This design was run with modified .lib files in place of the original ASAP7 PDK's. Gate delays, capacitances and power were changed (see the excerpt below), so these are not the results of the original ASAP7. The PDK's .lef, .gds and wire RC files are unchanged.

### config.mk
export PLATFORM = asap7
export DESIGN_NAME = im_loader
export DESIGN_NICKNAME = d
export VERILOG_FILES = /design/src/rtl/im_loader.sv
export SDC_FILE = /design/constraint.sdc
export NUM_CORES = 1
export LEC_CHECK = 0
export BUFFER_PORTS_ARGS = -buffer_cell BUFx4_ASAP7_75t_R
export CAP_MARGIN = 20
export CORE_ASPECT_RATIO = 0.8
export CORE_MARGIN = 2.5
export CORE_UTILIZATION = 66
export CORNER = TC
export CTS_BUF_LIST = BUFx4_ASAP7_75t_R BUFx8_ASAP7_75t_R
export CTS_CLUSTER_DIAMETER = 8
export DETAILED_ROUTE_END_ITERATION = 10
export PLACE_DENSITY = 0.89
export RECOVER_POWER = 50
export SYNTH_ARGS = -nofsm -noshare
export SYNTH_HDL_FRONTEND = slang
export SYNTH_SLANG_ARGS = --single-unit
export TC_NLDM_LIB_FILES = /design/modified/asap7sc7p5t_AO_RVT_TT_nldm_211120.lib /design/modified/asap7sc7p5t_INVBUF_RVT_TT_nldm_220122.lib /design/modified/asap7sc7p5t_OA_RVT_TT_nldm_211120.lib /design/modified/asap7sc7p5t_SIMPLE_RVT_TT_nldm_211120.lib /design/modified/asap7sc7p5t_SEQ_RVT_TT_nldm_220123.lib
### constraint.sdc
# times in ps, capacitances in fF
create_clock -name clk -period 550 [get_ports clk]
set_input_delay 110 -clock clk [delete_from_list [all_inputs] [get_ports clk]]
set_output_delay 110 -clock clk [all_outputs]
set_load 0.5 [all_outputs]
### src/rtl/im_loader.sv
// Program loader: length-prefixed big-endian byte stream -> 32-bit instruction memory words.
// Define IM_LOADER_CSUM_EN to require a trailing XOR checksum byte after the payload.
module im_loader #(
    parameter int WORDS = 256,
    parameter int AW    = 8
) (
    input  logic          clk,
    input  logic          rst_ld,
    input  logic          ld_start,
    input  logic [AW-1:0] ld_base,
    input  logic          ld_in_valid,
    input  logic [7:0]    ld_in_byte,
    output logic          ld_in_ready,
    output logic          im_wr_en,
    output logic [AW-1:0] im_wr_addr,
    output logic [31:0]   im_wr_data,
    output logic          cpu_hold,
    output logic          ld_busy,
    output logic          ld_done,
    output logic          ld_err
);

    localparam logic [2:0] ST_IDLE   = 3'd0;
    localparam logic [2:0] ST_LEN_HI = 3'd1;
    localparam logic [2:0] ST_LEN_LO = 3'd2;
    localparam logic [2:0] ST_DATA   = 3'd3;
`ifdef IM_LOADER_CSUM_EN
    localparam logic [2:0] ST_CSUM   = 3'd4;
`endif
    localparam logic [2:0] ST_DONE   = 3'd5;

    localparam logic [16:0] MAX_LEN = 17'(WORDS);

    logic [2:0]    state;
    logic [AW-1:0] ptr;
    logic [15:0]   wcnt;
    logic [15:0]   len;
    logic [7:0]    len_hi;
    logic [1:0]    phase;
    logic [23:0]   shift;
`ifdef IM_LOADER_CSUM_EN
    logic [7:0]    csum;
`endif

    logic [15:0] len_next;
    logic        len_bad;

    assign len_next = {len_hi, ld_in_byte};
    assign len_bad  = (len_next == 16'd0) || ({1'b0, len_next} > MAX_LEN);

    // Every state between IDLE and DONE consumes the byte stream.
    assign ld_in_ready = (state == ST_LEN_HI) || (state == ST_LEN_LO) || (state == ST_DATA)
`ifdef IM_LOADER_CSUM_EN
                      || (state == ST_CSUM)
`endif
                      ;
    assign ld_busy  = (state != ST_IDLE);
    assign cpu_hold = (state != ST_IDLE);

    always_ff @(posedge clk) begin
        if (!rst_ld) begin
            // NOTE: sequential state uses non-blocking assignments only, so every
            // register here samples the pre-edge values of all the others.
            state      <= ST_IDLE;
            ptr        <= '0;
            wcnt       <= '0;
            len        <= '0;
            len_hi     <= '0;
            phase      <= '0;
            shift      <= '0;
            im_wr_en   <= 1'b0;
            im_wr_addr <= '0;
            im_wr_data <= '0;
            ld_done    <= 1'b0;
            ld_err     <= 1'b0;
`ifdef IM_LOADER_CSUM_EN
            csum       <= '0;
`endif
        end else begin
            im_wr_en <= 1'b0;
            ld_done  <= 1'b0;
            case (state)
                ST_IDLE: begin
                    if (ld_start) begin
                        ptr    <= ld_base;
                        wcnt   <= '0;
                        phase  <= '0;
                        ld_err <= 1'b0;
`ifdef IM_LOADER_CSUM_EN
                        csum   <= '0;
`endif
                        state  <= ST_LEN_HI;
                    end
                end
                ST_LEN_HI: begin
                    if (ld_in_valid) begin
                        len_hi <= ld_in_byte;
                        state  <= ST_LEN_LO;
                    end
                end
                ST_LEN_LO: begin
                    if (ld_in_valid) begin
                        if (len_bad) begin
                            ld_err <= 1'b1;
                            state  <= ST_IDLE;
                        end else begin
                            len   <= len_next;
                            state <= ST_DATA;
                        end
                    end
                end
                ST_DATA: begin
                    if (ld_in_valid) begin
                        phase <= phase + 2'd1;
`ifdef IM_LOADER_CSUM_EN
                        csum  <= csum ^ ld_in_byte;
`endif
                        if (phase == 2'd3) begin
                            im_wr_en   <= 1'b1;
                            im_wr_addr <= ptr;
                            im_wr_data <= {shift, ld_in_byte};
                            ptr        <= ptr + AW'(1);
                            wcnt       <= wcnt + 16'd1;
                            if (wcnt == len - 16'd1) begin
`ifdef IM_LOADER_CSUM_EN
                                state <= ST_CSUM;
`else
                                state <= ST_DONE;
`endif
                            end
                        end else begin
                            shift <= {shift[15:0], ld_in_byte};
                        end
                    end
                end
`ifdef IM_LOADER_CSUM_EN
                ST_CSUM: begin
                    if (ld_in_valid) begin
                        if (ld_in_byte != csum) ld_err  <= 1'b1;
                        else                    ld_done <= 1'b1;
                        state <= ST_DONE;
                    end
                end
`endif
                ST_DONE: begin
`ifndef IM_LOADER_CSUM_EN
                    // Pulse lands one cycle after the final write strobe.
                    ld_done <= !ld_err;
`endif
                    state <= ST_IDLE;
                end
                default: state <= ST_IDLE;
            endcase
        end
    end

endmodule

### asap7_excerpts/config.mk
# Some lines of asap7/config.mk
# The design's config.mk overrides what is set with ?=.
export DONT_USE_CELLS          = *x1p*_ASAP7* *xp*_ASAP7*
export DONT_USE_CELLS          += SDF* ICG*
export PLACE_DENSITY ?= 0.60
export MIN_ROUTING_LAYER       ?= M2
export MIN_CLK_ROUTING_LAYER   ?= M4
export MAX_ROUTING_LAYER       ?= M7
### asap7_excerpts/tech.lef
# Some lines of asap7/lef/asap7_tech_1x_201209.lef
LAYER M1
  TYPE ROUTING ;
  DIRECTION VERTICAL ;
  PITCH 0.036 ;
  WIDTH 0.018 ;
END M1
LAYER M2
  TYPE ROUTING ;
  DIRECTION HORIZONTAL ;
  WIDTH 0.018 ;
  PITCH 0.045 0.036 ;
END M2
LAYER M3
  TYPE ROUTING ;
  DIRECTION VERTICAL ;
  PITCH 0.036 ;
  WIDTH 0.018 ;
END M3
LAYER M4
  TYPE ROUTING ;
  DIRECTION HORIZONTAL ;
  PITCH 0.048 ;
  WIDTH 0.024 ;
END M4
LAYER M5
  TYPE ROUTING ;
  DIRECTION VERTICAL ;
  PITCH 0.048 ;
  WIDTH 0.024 ;
END M5
LAYER M6
  TYPE ROUTING ;
  DIRECTION HORIZONTAL ;
  PITCH 0.064 ;
  WIDTH 0.032 ;
END M6
LAYER M7
  TYPE ROUTING ;
  DIRECTION VERTICAL ;
  PITCH 0.064 ;
  WIDTH 0.032 ;
  TYPE ROUTING ;
  DIRECTION VERTICAL ;
END M7
# Some lines of asap7/lef/asap7sc7p5t_28_R_1x_220121a.lef
SITE asap7sc7p5t
  CLASS CORE ;
  SIZE 0.054 BY 0.270 ;
END asap7sc7p5t
### asap7_excerpts/setRC.tcl
# Some lines of asap7/setRC.tcl
# Resistance in kohm and capacitance in fF, per um of wire. Final timing uses extracted values instead.
set_layer_rc -layer M2 -resistance 4.62311E-02 -capacitance 1.84542E-01
set_layer_rc -layer M3 -resistance 3.63251E-02 -capacitance 1.53955E-01
set_layer_rc -layer M4 -resistance 2.03083E-02 -capacitance 1.89434E-01
set_layer_rc -layer M5 -resistance 1.93005E-02 -capacitance 1.71593E-01
set_layer_rc -layer M6 -resistance 1.18619E-02 -capacitance 1.76146E-01
set_layer_rc -layer M7 -resistance 1.25311E-02 -capacitance 1.47030E-01
set_wire_rc -signal -resistance 3.23151E-02 -capacitance 1.73323E-01
set_wire_rc -clock -resistance 5.13971E-02 -capacitance 1.44549E-01
### asap7_excerpts/modified/cells.lib
/* Modified .lib (not the original ASAP7 values) */
/* An excerpt, not the whole library; the values are the modified ones that the flow read. Cells:
   for some kinds of gate, the type with the most total area after synthesis (run 1). Some cells of
   the worst setup path after layout (run 1) are included. Delay tables are given for some arcs of
   that path, cut to the rows and columns near its slews and loads. Where several tables fit an
   arc's edges, the slowest sets its delay; tables that set no delay on this path are left out.
   Further tables are examples, with their first few index points only. All files have the units and
   conditions of the first. Everything else is left out. */
/* /design/modified/asap7sc7p5t_AO_RVT_TT_nldm_211120.lib (modified) */
library (asap7sc7p5t_AO_RVT_TT_nldm_211120) {
  delay_model : table_lookup;
  capacitive_load_unit (1,ff);
  leakage_power_unit : "1pW";
  time_unit : "1ps";
  voltage_unit : "1V";
  input_threshold_pct_fall : 50;
  input_threshold_pct_rise : 50;
  nom_voltage : 0.7;
  output_threshold_pct_fall : 50;
  output_threshold_pct_rise : 50;
  slew_lower_threshold_pct_fall : 10;
  slew_lower_threshold_pct_rise : 10;
  slew_upper_threshold_pct_fall : 90;
  slew_upper_threshold_pct_rise : 90;
  lu_table_template (delay_template_7x7_x1) {
    variable_1 : input_net_transition;
    variable_2 : total_output_net_capacitance;
  }
  cell (AO21x1_ASAP7_75t_R) {
    area : 0.08748;
    leakage_power () {
      value : 46.1065;
    }
    pin (Y) {
      direction : output;
      function : "(A1 * A2) + (B)";
      timing () {
        related_pin : "A1";
        timing_sense : positive_unate;
        timing_type : combinational;
        cell_rise (delay_template_7x7_x1) {
          index_1 ("5, 10, 20");
          index_2 ("0.72, 1.44");
          values ( \
            "17.6699, 21.1381", \
            "18.844, 22.3105", \
            "21.0007, 24.4709" \
          );
        }
      }
    }
    pin (A1) {
      direction : input;
      capacitance : 0.589387;
    }
    pin (A2) {
      direction : input;
      capacitance : 0.604221;
    }
    pin (B) {
      direction : input;
      capacitance : 0.604981;
    }
  }
}
/* /design/modified/asap7sc7p5t_INVBUF_RVT_TT_nldm_220122.lib (modified) */
library (asap7sc7p5t_INVBUF_RVT_TT_nldm_211120) {
  lu_table_template (delay_template_7x7_x1) {
    variable_1 : input_net_transition;
    variable_2 : total_output_net_capacitance;
  }
  power_lut_template (power_template_7x7_x1) {
    variable_1 : input_transition_time;
    variable_2 : total_output_net_capacitance;
  }
  cell (BUFx2_ASAP7_75t_R) {
    area : 0.0729;
    leakage_power () {
      value : 65.4845;
    }
    pin (Y) {
      direction : output;
      function : "A";
      timing () {
        related_pin : "A";
        timing_sense : positive_unate;
        timing_type : combinational;
        cell_rise (delay_template_7x7_x1) {
          index_1 ("20, 40, 80");
          index_2 ("23.04, 46.08, 92.16");
          values ( \
            "61.9619, 104.834, 190.479", \
            "67.2055, 110.063, 195.722", \
            "74.3571, 117.27, 202.895" \
          );
        }
      }
      internal_power () {
        related_pin : "A";
        rise_power (power_template_7x7_x1) {
          index_1 ("5, 10, 20");
          index_2 ("1.44, 2.88");
          values ( \
            "0.125131, 0.131115", \
            "0.122507, 0.127994", \
            "0.117044, 0.120547" \
          );
        }
      }
    }
    pin (A) {
      direction : input;
      capacitance : 0.373995;
    }
  }
  cell (INVx1_ASAP7_75t_R) {
    area : 0.04374;
    leakage_power () {
      value : 40.4155;
    }
    pin (Y) {
      direction : output;
      function : "!A";
      timing () {
        related_pin : "A";
        timing_sense : negative_unate;
        timing_type : combinational;
        cell_rise (delay_template_7x7_x1) {
          index_1 ("40, 80, 160");
          index_2 ("0.72, 1.44, 2.88, 5.76");
          values ( \
            "11.2967, 14.903, 20.33, 28.7726", \
            "15.1803, 20.2488, 27.8933, 39.1101", \
            "20.5669, 27.5794, 38.2039, 53.835" \
          );
        }
      }
    }
    pin (A) {
      direction : input;
      capacitance : 0.570334;
    }
  }
}
/* /design/modified/asap7sc7p5t_OA_RVT_TT_nldm_211120.lib (modified) */
library (asap7sc7p5t_OA_RVT_TT_nldm_211120) {
  lu_table_template (delay_template_7x7_x1) {
    variable_1 : input_net_transition;
    variable_2 : total_output_net_capacitance;
  }
  power_lut_template (power_template_7x7_x1) {
    variable_1 : input_transition_time;
    variable_2 : total_output_net_capacitance;
  }
  cell (OA211x2_ASAP7_75t_R) {
    area : 0.11664;
    leakage_power () {
      value : 101.405;
    }
    pin (Y) {
      direction : output;
      function : "(A1 * B * C) + (A2 * B * C)";
      timing () {
        related_pin : "B";
        timing_sense : positive_unate;
        timing_type : combinational;
        when : "(A1 * !A2 * C)";
        cell_rise (delay_template_7x7_x1) {
          index_1 ("10, 20, 40");
          index_2 ("1.44, 2.88");
          values ( \
            "25.3436, 29.0714", \
            "27.4963, 31.2223", \
            "31.7477, 35.405" \
          );
        }
      }
      internal_power () {
        related_pin : "C";
        when : "(!A1 * A2 * B)";
        rise_power (power_template_7x7_x1) {
          index_1 ("5, 10");
          index_2 ("1.44, 2.88, 5.76");
          values ( \
            "0.103997, 0.107413, 0.111778", \
            "0.102908, 0.106401, 0.111065" \
          );
        }
      }
    }
    pin (A1) {
      direction : input;
      capacitance : 0.409997;
    }
    pin (A2) {
      direction : input;
      capacitance : 0.434203;
    }
    pin (B) {
      direction : input;
      capacitance : 0.330802;
    }
    pin (C) {
      direction : input;
      capacitance : 0.339741;
    }
  }
}
/* /design/modified/asap7sc7p5t_SIMPLE_RVT_TT_nldm_211120.lib (modified) */
library (asap7sc7p5t_SIMPLE_RVT_TT_nldm_211120) {
  lu_table_template (delay_template_7x7_x1) {
    variable_1 : input_net_transition;
    variable_2 : total_output_net_capacitance;
  }
  cell (AND3x1_ASAP7_75t_R) {
    area : 0.08748;
    leakage_power () {
      value : 56.4256;
    }
    pin (Y) {
      direction : output;
      function : "(A * B * C)";
      timing () {
        related_pin : "C";
        timing_sense : positive_unate;
        timing_type : combinational;
        cell_rise (delay_template_7x7_x1) {
          index_1 ("20, 40, 80, 160");
          index_2 ("2.88, 5.76");
          values ( \
            "35.1274, 46.5811", \
            "38.125, 49.6341", \
            "42.632, 54.3757", \
            "49.1058, 60.8707" \
          );
        }
      }
    }
    pin (A) {
      direction : input;
      capacitance : 0.57796;
    }
    pin (B) {
      direction : input;
      capacitance : 0.541955;
    }
    pin (C) {
      direction : input;
      capacitance : 0.541244;
    }
  }
  cell (NAND2x1_ASAP7_75t_R) {
    area : 0.08748;
    leakage_power () {
      value : 41.056;
    }
    pin (Y) {
      direction : output;
      function : "(!A) + (!B)";
      timing () {
        related_pin : "A";
        timing_sense : negative_unate;
        timing_type : combinational;
        cell_rise (delay_template_7x7_x1) {
          index_1 ("5, 10, 20");
          index_2 ("0.72, 1.44, 2.88");
          values ( \
            "7.78283, 10.006, 14.3421", \
            "9.06937, 11.3655, 15.6871", \
            "11.813, 14.0659, 18.4411" \
          );
        }
      }
    }
    pin (A) {
      direction : input;
      capacitance : 0.732735;
    }
    pin (B) {
      direction : input;
      capacitance : 0.732845;
    }
  }
  cell (NOR2x1_ASAP7_75t_R) {
    area : 0.08748;
    leakage_power () {
      value : 58.2646;
    }
    pin (Y) {
      direction : output;
      function : "(!A * !B)";
      timing () {
        related_pin : "A";
        timing_sense : negative_unate;
        timing_type : combinational;
        cell_rise (delay_template_7x7_x1) {
          index_1 ("5, 10");
          index_2 ("0.72, 1.44, 2.88");
          values ( \
            "11.965, 15.582, 22.7076", \
            "13.9035, 17.549, 24.7116" \
          );
        }
      }
    }
    pin (A) {
      direction : input;
      capacitance : 0.75102;
    }
    pin (B) {
      direction : input;
      capacitance : 0.762885;
    }
  }
  cell (OR2x2_ASAP7_75t_R) {
    area : 0.08748;
    pin (Y) {
      direction : output;
      function : "(A) + (B)";
      timing () {
        related_pin : "B";
        timing_sense : positive_unate;
        timing_type : combinational;
        cell_rise (delay_template_7x7_x1) {
          index_1 ("160, 320");
          index_2 ("1.44, 2.88");
          values ( \
            "57.5572, 62.315", \
            "74.5467, 80.0595" \
          );
        }
      }
    }
    pin (A) {
      direction : input;
      capacitance : 0.385105;
    }
    pin (B) {
      direction : input;
      capacitance : 0.395781;
    }
  }
  cell (OR3x1_ASAP7_75t_R) {
    area : 0.08748;
    leakage_power () {
      value : 41.4903;
    }
    pin (Y) {
      direction : output;
      function : "(A) + (B) + (C)";
    }
    pin (A) {
      direction : input;
      capacitance : 0.449547;
    }
    pin (B) {
      direction : input;
      capacitance : 0.420327;
    }
    pin (C) {
      direction : input;
      capacitance : 0.420544;
    }
  }
  cell (XNOR2x2_ASAP7_75t_R) {
    area : 0.16038;
    leakage_power () {
      value : 115.903;
    }
    pin (Y) {
      direction : output;
      function : "(A * B) + (!A * !B)";
      timing () {
        related_pin : "A";
        timing_sense : positive_unate;
        timing_type : combinational;
        when : "B";
        cell_rise (delay_template_7x7_x1) {
          index_1 ("5, 10");
          index_2 ("1.44, 2.88, 5.76");
          values ( \
            "19.6628, 22.9812, 28.6799", \
            "20.6995, 24.0175, 29.7173" \
          );
        }
      }
    }
    pin (A) {
      direction : input;
      capacitance : 0.807304;
    }
    pin (B) {
      direction : input;
      capacitance : 0.780489;
    }
  }
}
/* /design/modified/asap7sc7p5t_SEQ_RVT_TT_nldm_220123.lib (modified) */
library (asap7sc7p5t_SEQ_RVT_TT_nldm_220123) {
  lu_table_template (delay_template_7x7) {
    variable_1 : input_net_transition;
    variable_2 : total_output_net_capacitance;
  }
  power_lut_template (passive_power_template_7x1) {
    variable_1 : input_transition_time;
  }
  cell (DFFHQNx1_ASAP7_75t_R) {
    area : 0.2916;
    leakage_power () {
      value : 82.7053;
    }
    pin (QN) {
      direction : output;
      function : "IQN";
      timing () {
        related_pin : "CLK";
        timing_sense : non_unate;
        timing_type : rising_edge;
        cell_fall (delay_template_7x7) {
          index_1 ("10, 20");
          index_2 ("2.88, 5.76, 11.52");
          values ( \
            "70.3924, 84.8074, 108.734", \
            "74.187, 88.6056, 112.541" \
          );
        }
      }
    }
    pin (CLK) {
      direction : input;
      capacitance : 0.370294;
      internal_power () {
        when : "(!D * !QN)";
        fall_power (passive_power_template_7x1) {
          index_1 ("5, 10");
          values ( \
            "0.338564, 0.336539" \
          );
        }
      }
    }
    pin (D) {
      direction : input;
      capacitance : 0.435881;
    }
    ff (IQN,IQNN) {
      clocked_on : "CLK";
      next_state : "!D";
    }
  }
}
The following results are with the modified .lib, not the original.
; ---- The excerpt's cells in the synthesized netlist (run 1)
[synth_cell_usage]
columns = cell, count, area_um2
row1 = DFFHQNx1, 120, 34.992
row2 = OA211x2, 85, 9.914
row3 = BUFx2, 123, 8.967
row4 = NAND2x1, 83, 7.261
row5 = INVx1, 91, 3.980
row6 = AND3x1, 23, 2.012
row7 = AO21x1, 23, 2.012
row8 = XNOR2x2, 12, 1.925
row9 = OR3x1, 16, 1.400
row10 = OR2x2, 15, 1.312
row11 = NOR2x1, 10, 0.875
row12 = other types (21), 104, 12.510
row13 = all cells, 705, 87.159

; ---- Slew, load and delay along the final worst setup path (run 1)
; With extracted wires. A load is pins plus wire; the timer also models wire resistance, so a delay can differ from the table's value at that load.
[layout_launch]
path_type = flip-flop to flip-flop
launch_clk_at_ps = 64.4
[layout_path_arcs]
columns = cell, pins, edges, input_wire_delay_ps, in_slew_ps, fanout, load_fF, arc_delay_ps
row1 = DFFHQNx1, CLK->QN, rise->fall, 0.0, 12.4, 9, 6.10, 86.5
row2 = INVx1, A->Y, fall->rise, 1.3, 66.3, 4, 2.52, 23.5
row3 = AND3x1, C->Y, rise->rise, 0.2, 27.9, 7, 4.91, 44.1
row4 = AND3x1, C->Y, rise->rise, 0.5, 49.8, 5, 2.92, 39.3
row5 = BUFx2, A->Y, rise->rise, 0.1, 31.4, 80, 53.73, 109.7
row6 = OR2x2, B->Y, rise->rise, 25.2, 257.5, 1, 0.63, 65.0
row7 = OA211x2, B->Y, rise->rise, 0.1, 19.1, 1, 0.71, 25.4
[layout_path_end]
arrival_time_ps = 485.2
required_ps = 599.5
path_slack_ps = 114.4

The following results are with the modified .lib, not the original.
==> metrics.md, run 1 <==
| Metric | Value |
|---|---|
| Status | `completed` |
| Placer Congestion | `0.588` |
| Largest net degree at the start of global routing | `104` |
| Main combinational cell family by area after synthesis | `simple AND/OR/NAND/NOR gates` |
| Crit path buf inv count | `2` |
| FILL cells | `570` |
| Placed instance area | `87.0 sq um` |
| Syn Inst Count | `705` |
| Period minus WS final | `436 ps` |
| Die height | `15.3 microns` |
| Worst-Margin Slew | `290 ps` |
| Critical Path End Type | `flop` |
| Rows | `37` |
| Num CTS Buffers | `17` |
| Synth top area share | `between 40% and 50%` |
| CTS tree | `built` |
| Die X | `17.8 microns` |
| CP delay by family, top | `simple AND/OR/NAND/NOR gates` |
| All-Layer GR Usage | `6.98%` |
| Register bit total from synthesis | `120` |
| XOR/XNOR share of the synthesized area | `4.82%` |
| Buffers on Ports | `65` |
| Via density | `approximately 7.2` |
| Crit-path slowest cell | `BUFx2` |
| Worst Hold Margin | `69.3 ps` |
| Crit path largest cell delay | `approximately 110 ps` |
| Final instance area | `91.2 sq um` |
| Compound-Gate Fraction of Synth Area | `17.8%` |
| # IOs | `66` |
| H-tree levels | `4` |
| Req. time, crit path | `600 ps` |
| Crit path DAT | `between 400 and 500 ps` |
| Fin Clk Skew | `3.14 ps` |
| Syn_area_per_cell | `about 0.12 sq um` |
| Top post-synthesis cells by area | `DFFHQNx1 40%, OA211x2 11%, BUFx2 10%` |
| Max clock buf depth | `2` |
| Area of the die | `273 sq um` |
| Clock Latency Late Sink | `between 60 and 70 ps` |
| DP HPWL | `1110 microns` |
| Ys flop type | `DFFHQNx1` |
| Relative slew slack | `9.34%` |
| Critical path fanouts, max | `80` |
| Simple-Gate Fraction of Synth Area | `approximately 22%` |
| Final setup fails | `0` |
| Area growth from synthesis to layout | `4.60%` |
| WL/cell | `2.06 microns` |
| # DRC | `0` |
| Adder-cell share of the synthesized area | `0%` |
| Register area | `35.0 sq um` |
| P_leak | `46.2 nW` |
| Post-synthesis sequential area ratio | `40.1%` |
| Post-synth ARST share | `0%` |
| Multi-input gate area | `38.8 sq um` |
| Max-cap violation count | `0` |
| Slew Limit Fails | `0` |
| Vias in the first global route | `5031` |
| Core Region | `128 sq um` |
| Layout Utilization | `71.3%` |
| Post-CTS setup buffer count | `0` |
| Syn nets | `725` |
| RSZ-0062 raised after global routing | `no` |
| Detail Route Antenna Nets | `0` |
| ANT cells | `0` |
| Yosys warns | `1` |
| Pwr/cell area | `~4500 mW/mm^2` |
| Post-CTS resize count | `0` |
| CP Launch Type | `flop` |
| Proportion of layout cells with a drive suffix above 1 | `around 38%` |
| First-pass detailed-route iteration total | `4` |
| Biggest area consumer among synthesized cells | `DFFHQNx1` |
| WS Path Type | `reg -> reg` |
| GR Overflow Total | `0` |
| CP dominant cell by count | `AND3x1` |
| Nets@finish | `slightly below 700` |
| CTS Hold Bufs | `0` |
| Clk sinks | `120` |
| Min-delay worst type | `reg -> reg` |
| Worst-path clk slew | `12 ps` |
| Max Fclk | `2300 MHz` |
| Total wire length | `1550 microns` |
| Worst IR drop on VDD | `1500 uV` |
| Final Hold Vio Count | `0` |
| Final TNS setup | `0 ps` |
| Crit share post-route | `around four fifths` |
| Worst path cell trace | `INVx1 > AND3x1 > AND3x1 > BUFx2 > OR2x2 > OA211x2` |
| Detailed-route via count | `5439` |
| Initial Util | `slightly below 70%` |
| First-pass GRT wire length | `2480 microns` |
| Iter 0 DRT Violations | `between 200 and 250` |
| Syn Std Cell Area | `87.2 sq um` |
| CTS Root Buffer Type | `BUFx4` |
| Synth cell types | `32` |
==> through the flow <==
| stage | worst slack [ps] | total power, W | std cells |
|---|---|---|---|
| after global routing | 94.1 | 0.000425 | 752 |
| after floorplan | 178 | 0.000226 | 705 |
| after detailed placement | 129 | 0.000234 | 720 |
| final | 114 | 0.000411 | 752 |
| after global placement | 131 | 0.000232 | 720 |
| after CTS | 163 | 0.000412 | 752 |
==> where the power goes <==
part           internal [W]  switching, W
logic             0.0000261     0.0000345
clock network     0.0000996     0.0000810
registers          0.000161    0.00000825
total              0.000287      0.000124
==> cells in the mapped netlist, types with 3 or more instances <==
master / instances
AND2x2: 20
INVx1: 91
OAI21x1: 8
OR4x1: 8
NOR2x1: 10
XNOR2x2: 12
AND4x1: 12
DFFHQNx1: 120
AND3x1: 23
OA211x2: 85
XOR2x2: 12
OR5x1: 3
OR2x2: 15
NAND2x1: 83
OA21x2: 11
AO21x1: 23
NAND3x1: 5
AOI211x1: 3
AND5x1: 3
AO32x1: 5
BUFx2: 123
OR3x1: 16
==> metal layers <==
metal / vias up / wire length, microns / track usage [%] / share of wire, %
M7: - / 0 / 0 / 0
M6: 0 / 0 / 0 / 0
M5: 0 / 33 / 1.66 / 2.1
M4: 46 / 189 / 3.99 / 12
M3: 325 / 723 / 13.0 / 47
M2: 2896 / 599 / 15.4 / 39
M1: 2172 / - / - / -
==> flip-flops by register name (all words and copies together), names as in the netlist <==
signal	count
im_wr_data	32
state	3
len	16
len_hi	8
wcnt	16
phase	2
shift	24
ptr	8
im_wr_addr	8
ld_done	1
im_wr_en	1
ld_err	1
==> placed cells by master (no fill, tap or decap), drive strengths merged, types with 3 or more instances in the layout <==
cell type	synthesis	routed
NOR2	10	10
AND3	23	23
BUF	126	91
XOR2	12	12
AND5	4	4
AO21	23	23
NAND3	5	5
OAI21	8	8
AND2	22	22
OR5	3	3
AO32	5	5
NAND2	84	84
OR3	16	16
XNOR2	14	14
OR2	15	15
OA211	85	85
DFFHQN	120	120
AND4	12	12
INV	91	99
OR4	8	8
OA21	11	11
AOI211	3	3
==> area by class of cell <==
| class | count | share of cell area [%] |
|---|---|---|
| flip-flops and latches | 120 | 38.4 |
| clock buffers | 24 | 4.29 |
| multi-input cells | 368 | 42.6 |
| inverters | 91 | 4.37 |
| repair buffers | 67 | 7.40 |
| clock inverters | 8 | 0.592 |
| well taps | 74 | 2.37 |
==> final timing paths <==
path                         startpoint                         end  slack [ps]  cells past startpoint
hold reg to reg    len[15]$_SDFFE_PN0P_        len[15]$_SDFFE_PN0P_          69                      1
setup / recovery  state[1]$_SDFFE_PN0P_  im_wr_data[7]$_SDFFE_PN0P_         114                      6
setup reg to reg  state[1]$_SDFFE_PN0P_  im_wr_data[7]$_SDFFE_PN0P_         114                      6
hold / removal     len[15]$_SDFFE_PN0P_        len[15]$_SDFFE_PN0P_          69                      1
==> cell families (layout without fill, tap and decap cells) <==
logic type	after synthesis	count (layout)
buffers and inverters	217	190
xor gates and xnor gates	26	26
DFF	120	120
AOI/OAI and AO/OA	138	138
and+or+nand+nor	204	204
No activity file was read; power rests on OpenSTA's default activity.
==> run 2: changes to the inputs <==
--- a/config.mk
+++ b/config.mk
@@ -9,12 +9,12 @@
 export CAP_MARGIN = 20
 export CORE_ASPECT_RATIO = 0.8
 export CORE_MARGIN = 2.5
-export CORE_UTILIZATION = 66
+export CORE_UTILIZATION = 55
 export CORNER = TC
 export CTS_BUF_LIST = BUFx4_ASAP7_75t_R BUFx8_ASAP7_75t_R
 export CTS_CLUSTER_DIAMETER = 8
 export DETAILED_ROUTE_END_ITERATION = 10
-export PLACE_DENSITY = 0.89
+export PLACE_DENSITY = 0.8
 export RECOVER_POWER = 50
 export SYNTH_ARGS = -nofsm -noshare
 export SYNTH_HDL_FRONTEND = slang
==> constraint.sdc (replaced) <==
# times in ps, capacitances in fF
create_clock -name clk -period 392 [get_ports clk]
set_input_delay 78.4 -clock clk [delete_from_list [all_inputs] [get_ports clk]]
set_output_delay 78.4 -clock clk [all_outputs]
set_load 0.5 [all_outputs]
The following results are with the modified .lib, not the original.
==> metrics.md, run 2 (synthesized netlist as in run 1, its figures left out) <==
| Metric | Value |
|---|---|
| Pwr/cell area | `6320 mW/mm^2` |
| Most common cell after layout, fill and taps aside | `DFFHQNx1` |
| Placer Congestion | `0.574` |
| Die X | `19.1 microns` |
| Nets@finish | `approximately 700` |
| DP HPWL | `1140 microns` |
| Worst IR drop on VDD | `2110 uV` |
| Buffers on Ports | `65` |
| Via density | `7.18` |
| Fin Clk Skew | `4.99 ps` |
| Max reg flops | `32` |
| Top Registers | `im_wr_data: 32 flops, shift: 24 flops` |
| Vias in the first global route | `5001` |
| Period minus WS final | `~360 ps` |
| Min-delay worst type | `in -> reg` |
| Layout Utilization | `61.0%` |
| Crit path buf inv count | `0` |
| Worst Hold Margin | `43.0 ps` |
| Proportion of layout cells with a drive suffix above 1 | `around two fifths` |
| Clock Latency Late Sink | `67 ps` |
| Worst-Margin Slew | `161 ps` |
| Worst path cell trace | `OR3x1 > OR4x1 > OR5x1 > OR4x1 > XOR2x2 > AND2x4` |
| Final setup fails | `0` |
| RSZ-0062 raised after global routing | `no` |
| Max-cap violation count | `0` |
| Commonest non-fill, non-tap cells in the layout | `120 x DFFHQNx1, 91 x INVx1, 85 x OA211x2, 84 x NAND2x1, 69 x BUFx4` |
| CTS tree | `built` |
| Final Hold Vio Count | `0` |
| Area of the die | `310 sq um` |
| First-pass GRT wire length | `2490 microns` |
| Largest net degree at the start of global routing | `103` |
| M2 WL | `just under 700 microns` |
| CP dominant cell by count | `OR4x1` |
| Critical path fanouts, max | `4` |
| M3 WL | `657 microns` |
| Clk sinks | `120` |
| Die height | `~16 microns` |
| Area growth from synthesis to layout | `5.77%` |
| Core Region | `151 sq um` |
| WL/cell | `2.04 microns` |
| Post-CTS resize count | `0` |
| CP Launch Type | `flop` |
| CTS Root Buffer Type | `BUFx4` |
| Total wire length | `around 1600 microns` |
| Max clock buf depth | `2` |
| Worst-path clk slew | `14 ps` |
| Slew Limit Fails | `0` |
| First-pass detailed-route iteration total | `4` |
| Detail Route Antenna Nets | `0` |
| # DRC | `0` |
| Detailed-route via count | `about 5500` |
| Biggest register | `im_wr_data` |
| Post-CTS setup buffer count | `0` |
| Crit path DAT | `416 ps` |
| Initial Util | `57.7%` |
| Final TNS setup | `0 ps` |
| Iter 0 DRT Violations | `175` |
| Critical Path End Type | `flop` |
| Pwr Total | `around 0.0006 W` |
| Max Fclk | `around 2700 MHz` |
| # IOs | `66` |
| CTS Hold Bufs | `0` |
| Crit share post-route | `93.1%` |
| Rows | `40` |
| H-tree levels | `4` |
| Relative slew slack | `approximately half` |
| FILL cells | `751` |
| Crit path largest cell delay | `roughly 73 ps` |
| ANT cells | `0` |
| All-Layer GR Usage | `6.18%` |
| M4 Wirelength | `181 microns` |
| P_leak | `47.2 nW` |
| WS Path Type | `reg -> reg` |
| CP delay by family, top | `simple AND/OR/NAND/NOR gates` |
| Req. time, crit path | `roughly 440 ps` |
| GR Overflow Total | `0` |
| Num CTS Buffers | `17` |
| Crit-path slowest cell | `DFFHQNx1` |
| Status | `completed` |
==> run 2: cell types whose count changed in the layout (fill, tap and decap cells not counted), sizes merged <==
| cell | change |
|---|---|
| BUF | +8 |
| INV | -1 |
==> run 2: layout make-up <==
class | instances | area (sq um) | share of cell area (%)
Tap cell | 80 | 2.33 | 2.53
Clock inverter | 7 | 0.481 | 0.522
Multi-Input combinational cell | 368 | 38.7 | 41.9
Clock buffer | 25 | 4.08 | 4.43
Inverter | 91 | 3.98 | 4.32
Timing Repair Buffer | 74 | 7.65 | 8.30
Sequential cell | 120 | 35.0 | 38.0
==> run 2: worst min-delay path, delay by kind of cell <==
kind | cells | cell delay (ps)
buf+inv | 2 | 33
compound gates | 1 | 12
==> run 2: worst paths after layout <==
path	endpoint	start	cells past startpoint	slack, ps
worst min-delay path	state[2]$_SDFFE_PN0P_	rst_ld	3	43
worst max register to register	wcnt[15]$_SDFFE_PN0P_	wcnt[1]$_SDFFE_PN0P_	6	27
worst min register to register	len[14]$_SDFFE_PN0P_	len[14]$_SDFFE_PN0P_	2	66
worst max-delay path	wcnt[15]$_SDFFE_PN0P_	wcnt[1]$_SDFFE_PN0P_	6	27
==> run 2: power breakdown <==
part | internal [W] | switching [W] | total [W]
registers | 0.000226 | 0.00000971 | 0.000236
logic | 0.0000380 | 0.0000497 | 0.0000877
clock network | 0.000145 | 0.000113 | 0.000259
==> run 2: per-layer routing <==
layer,track usage [%],part of all wire [%],vias up
M7,0,0,-
M6,0,0,0
M5,1.36,1.7,0
M4,3.83,12,36
M3,10.2,42,286
M2,15.1,45,2982
M1,-,-,2186
==> run 2: metrics by stage <==
stage	cells	cell area, sq um	setup WS (ps)
floorplan	705	87.2	41.8
global placement	733	88.2	30.3
detailed placement	733	88.2	25.2
CTS	765	92.7	29.0
global route	765	92.2	17.8
finish	765	92.2	27.1
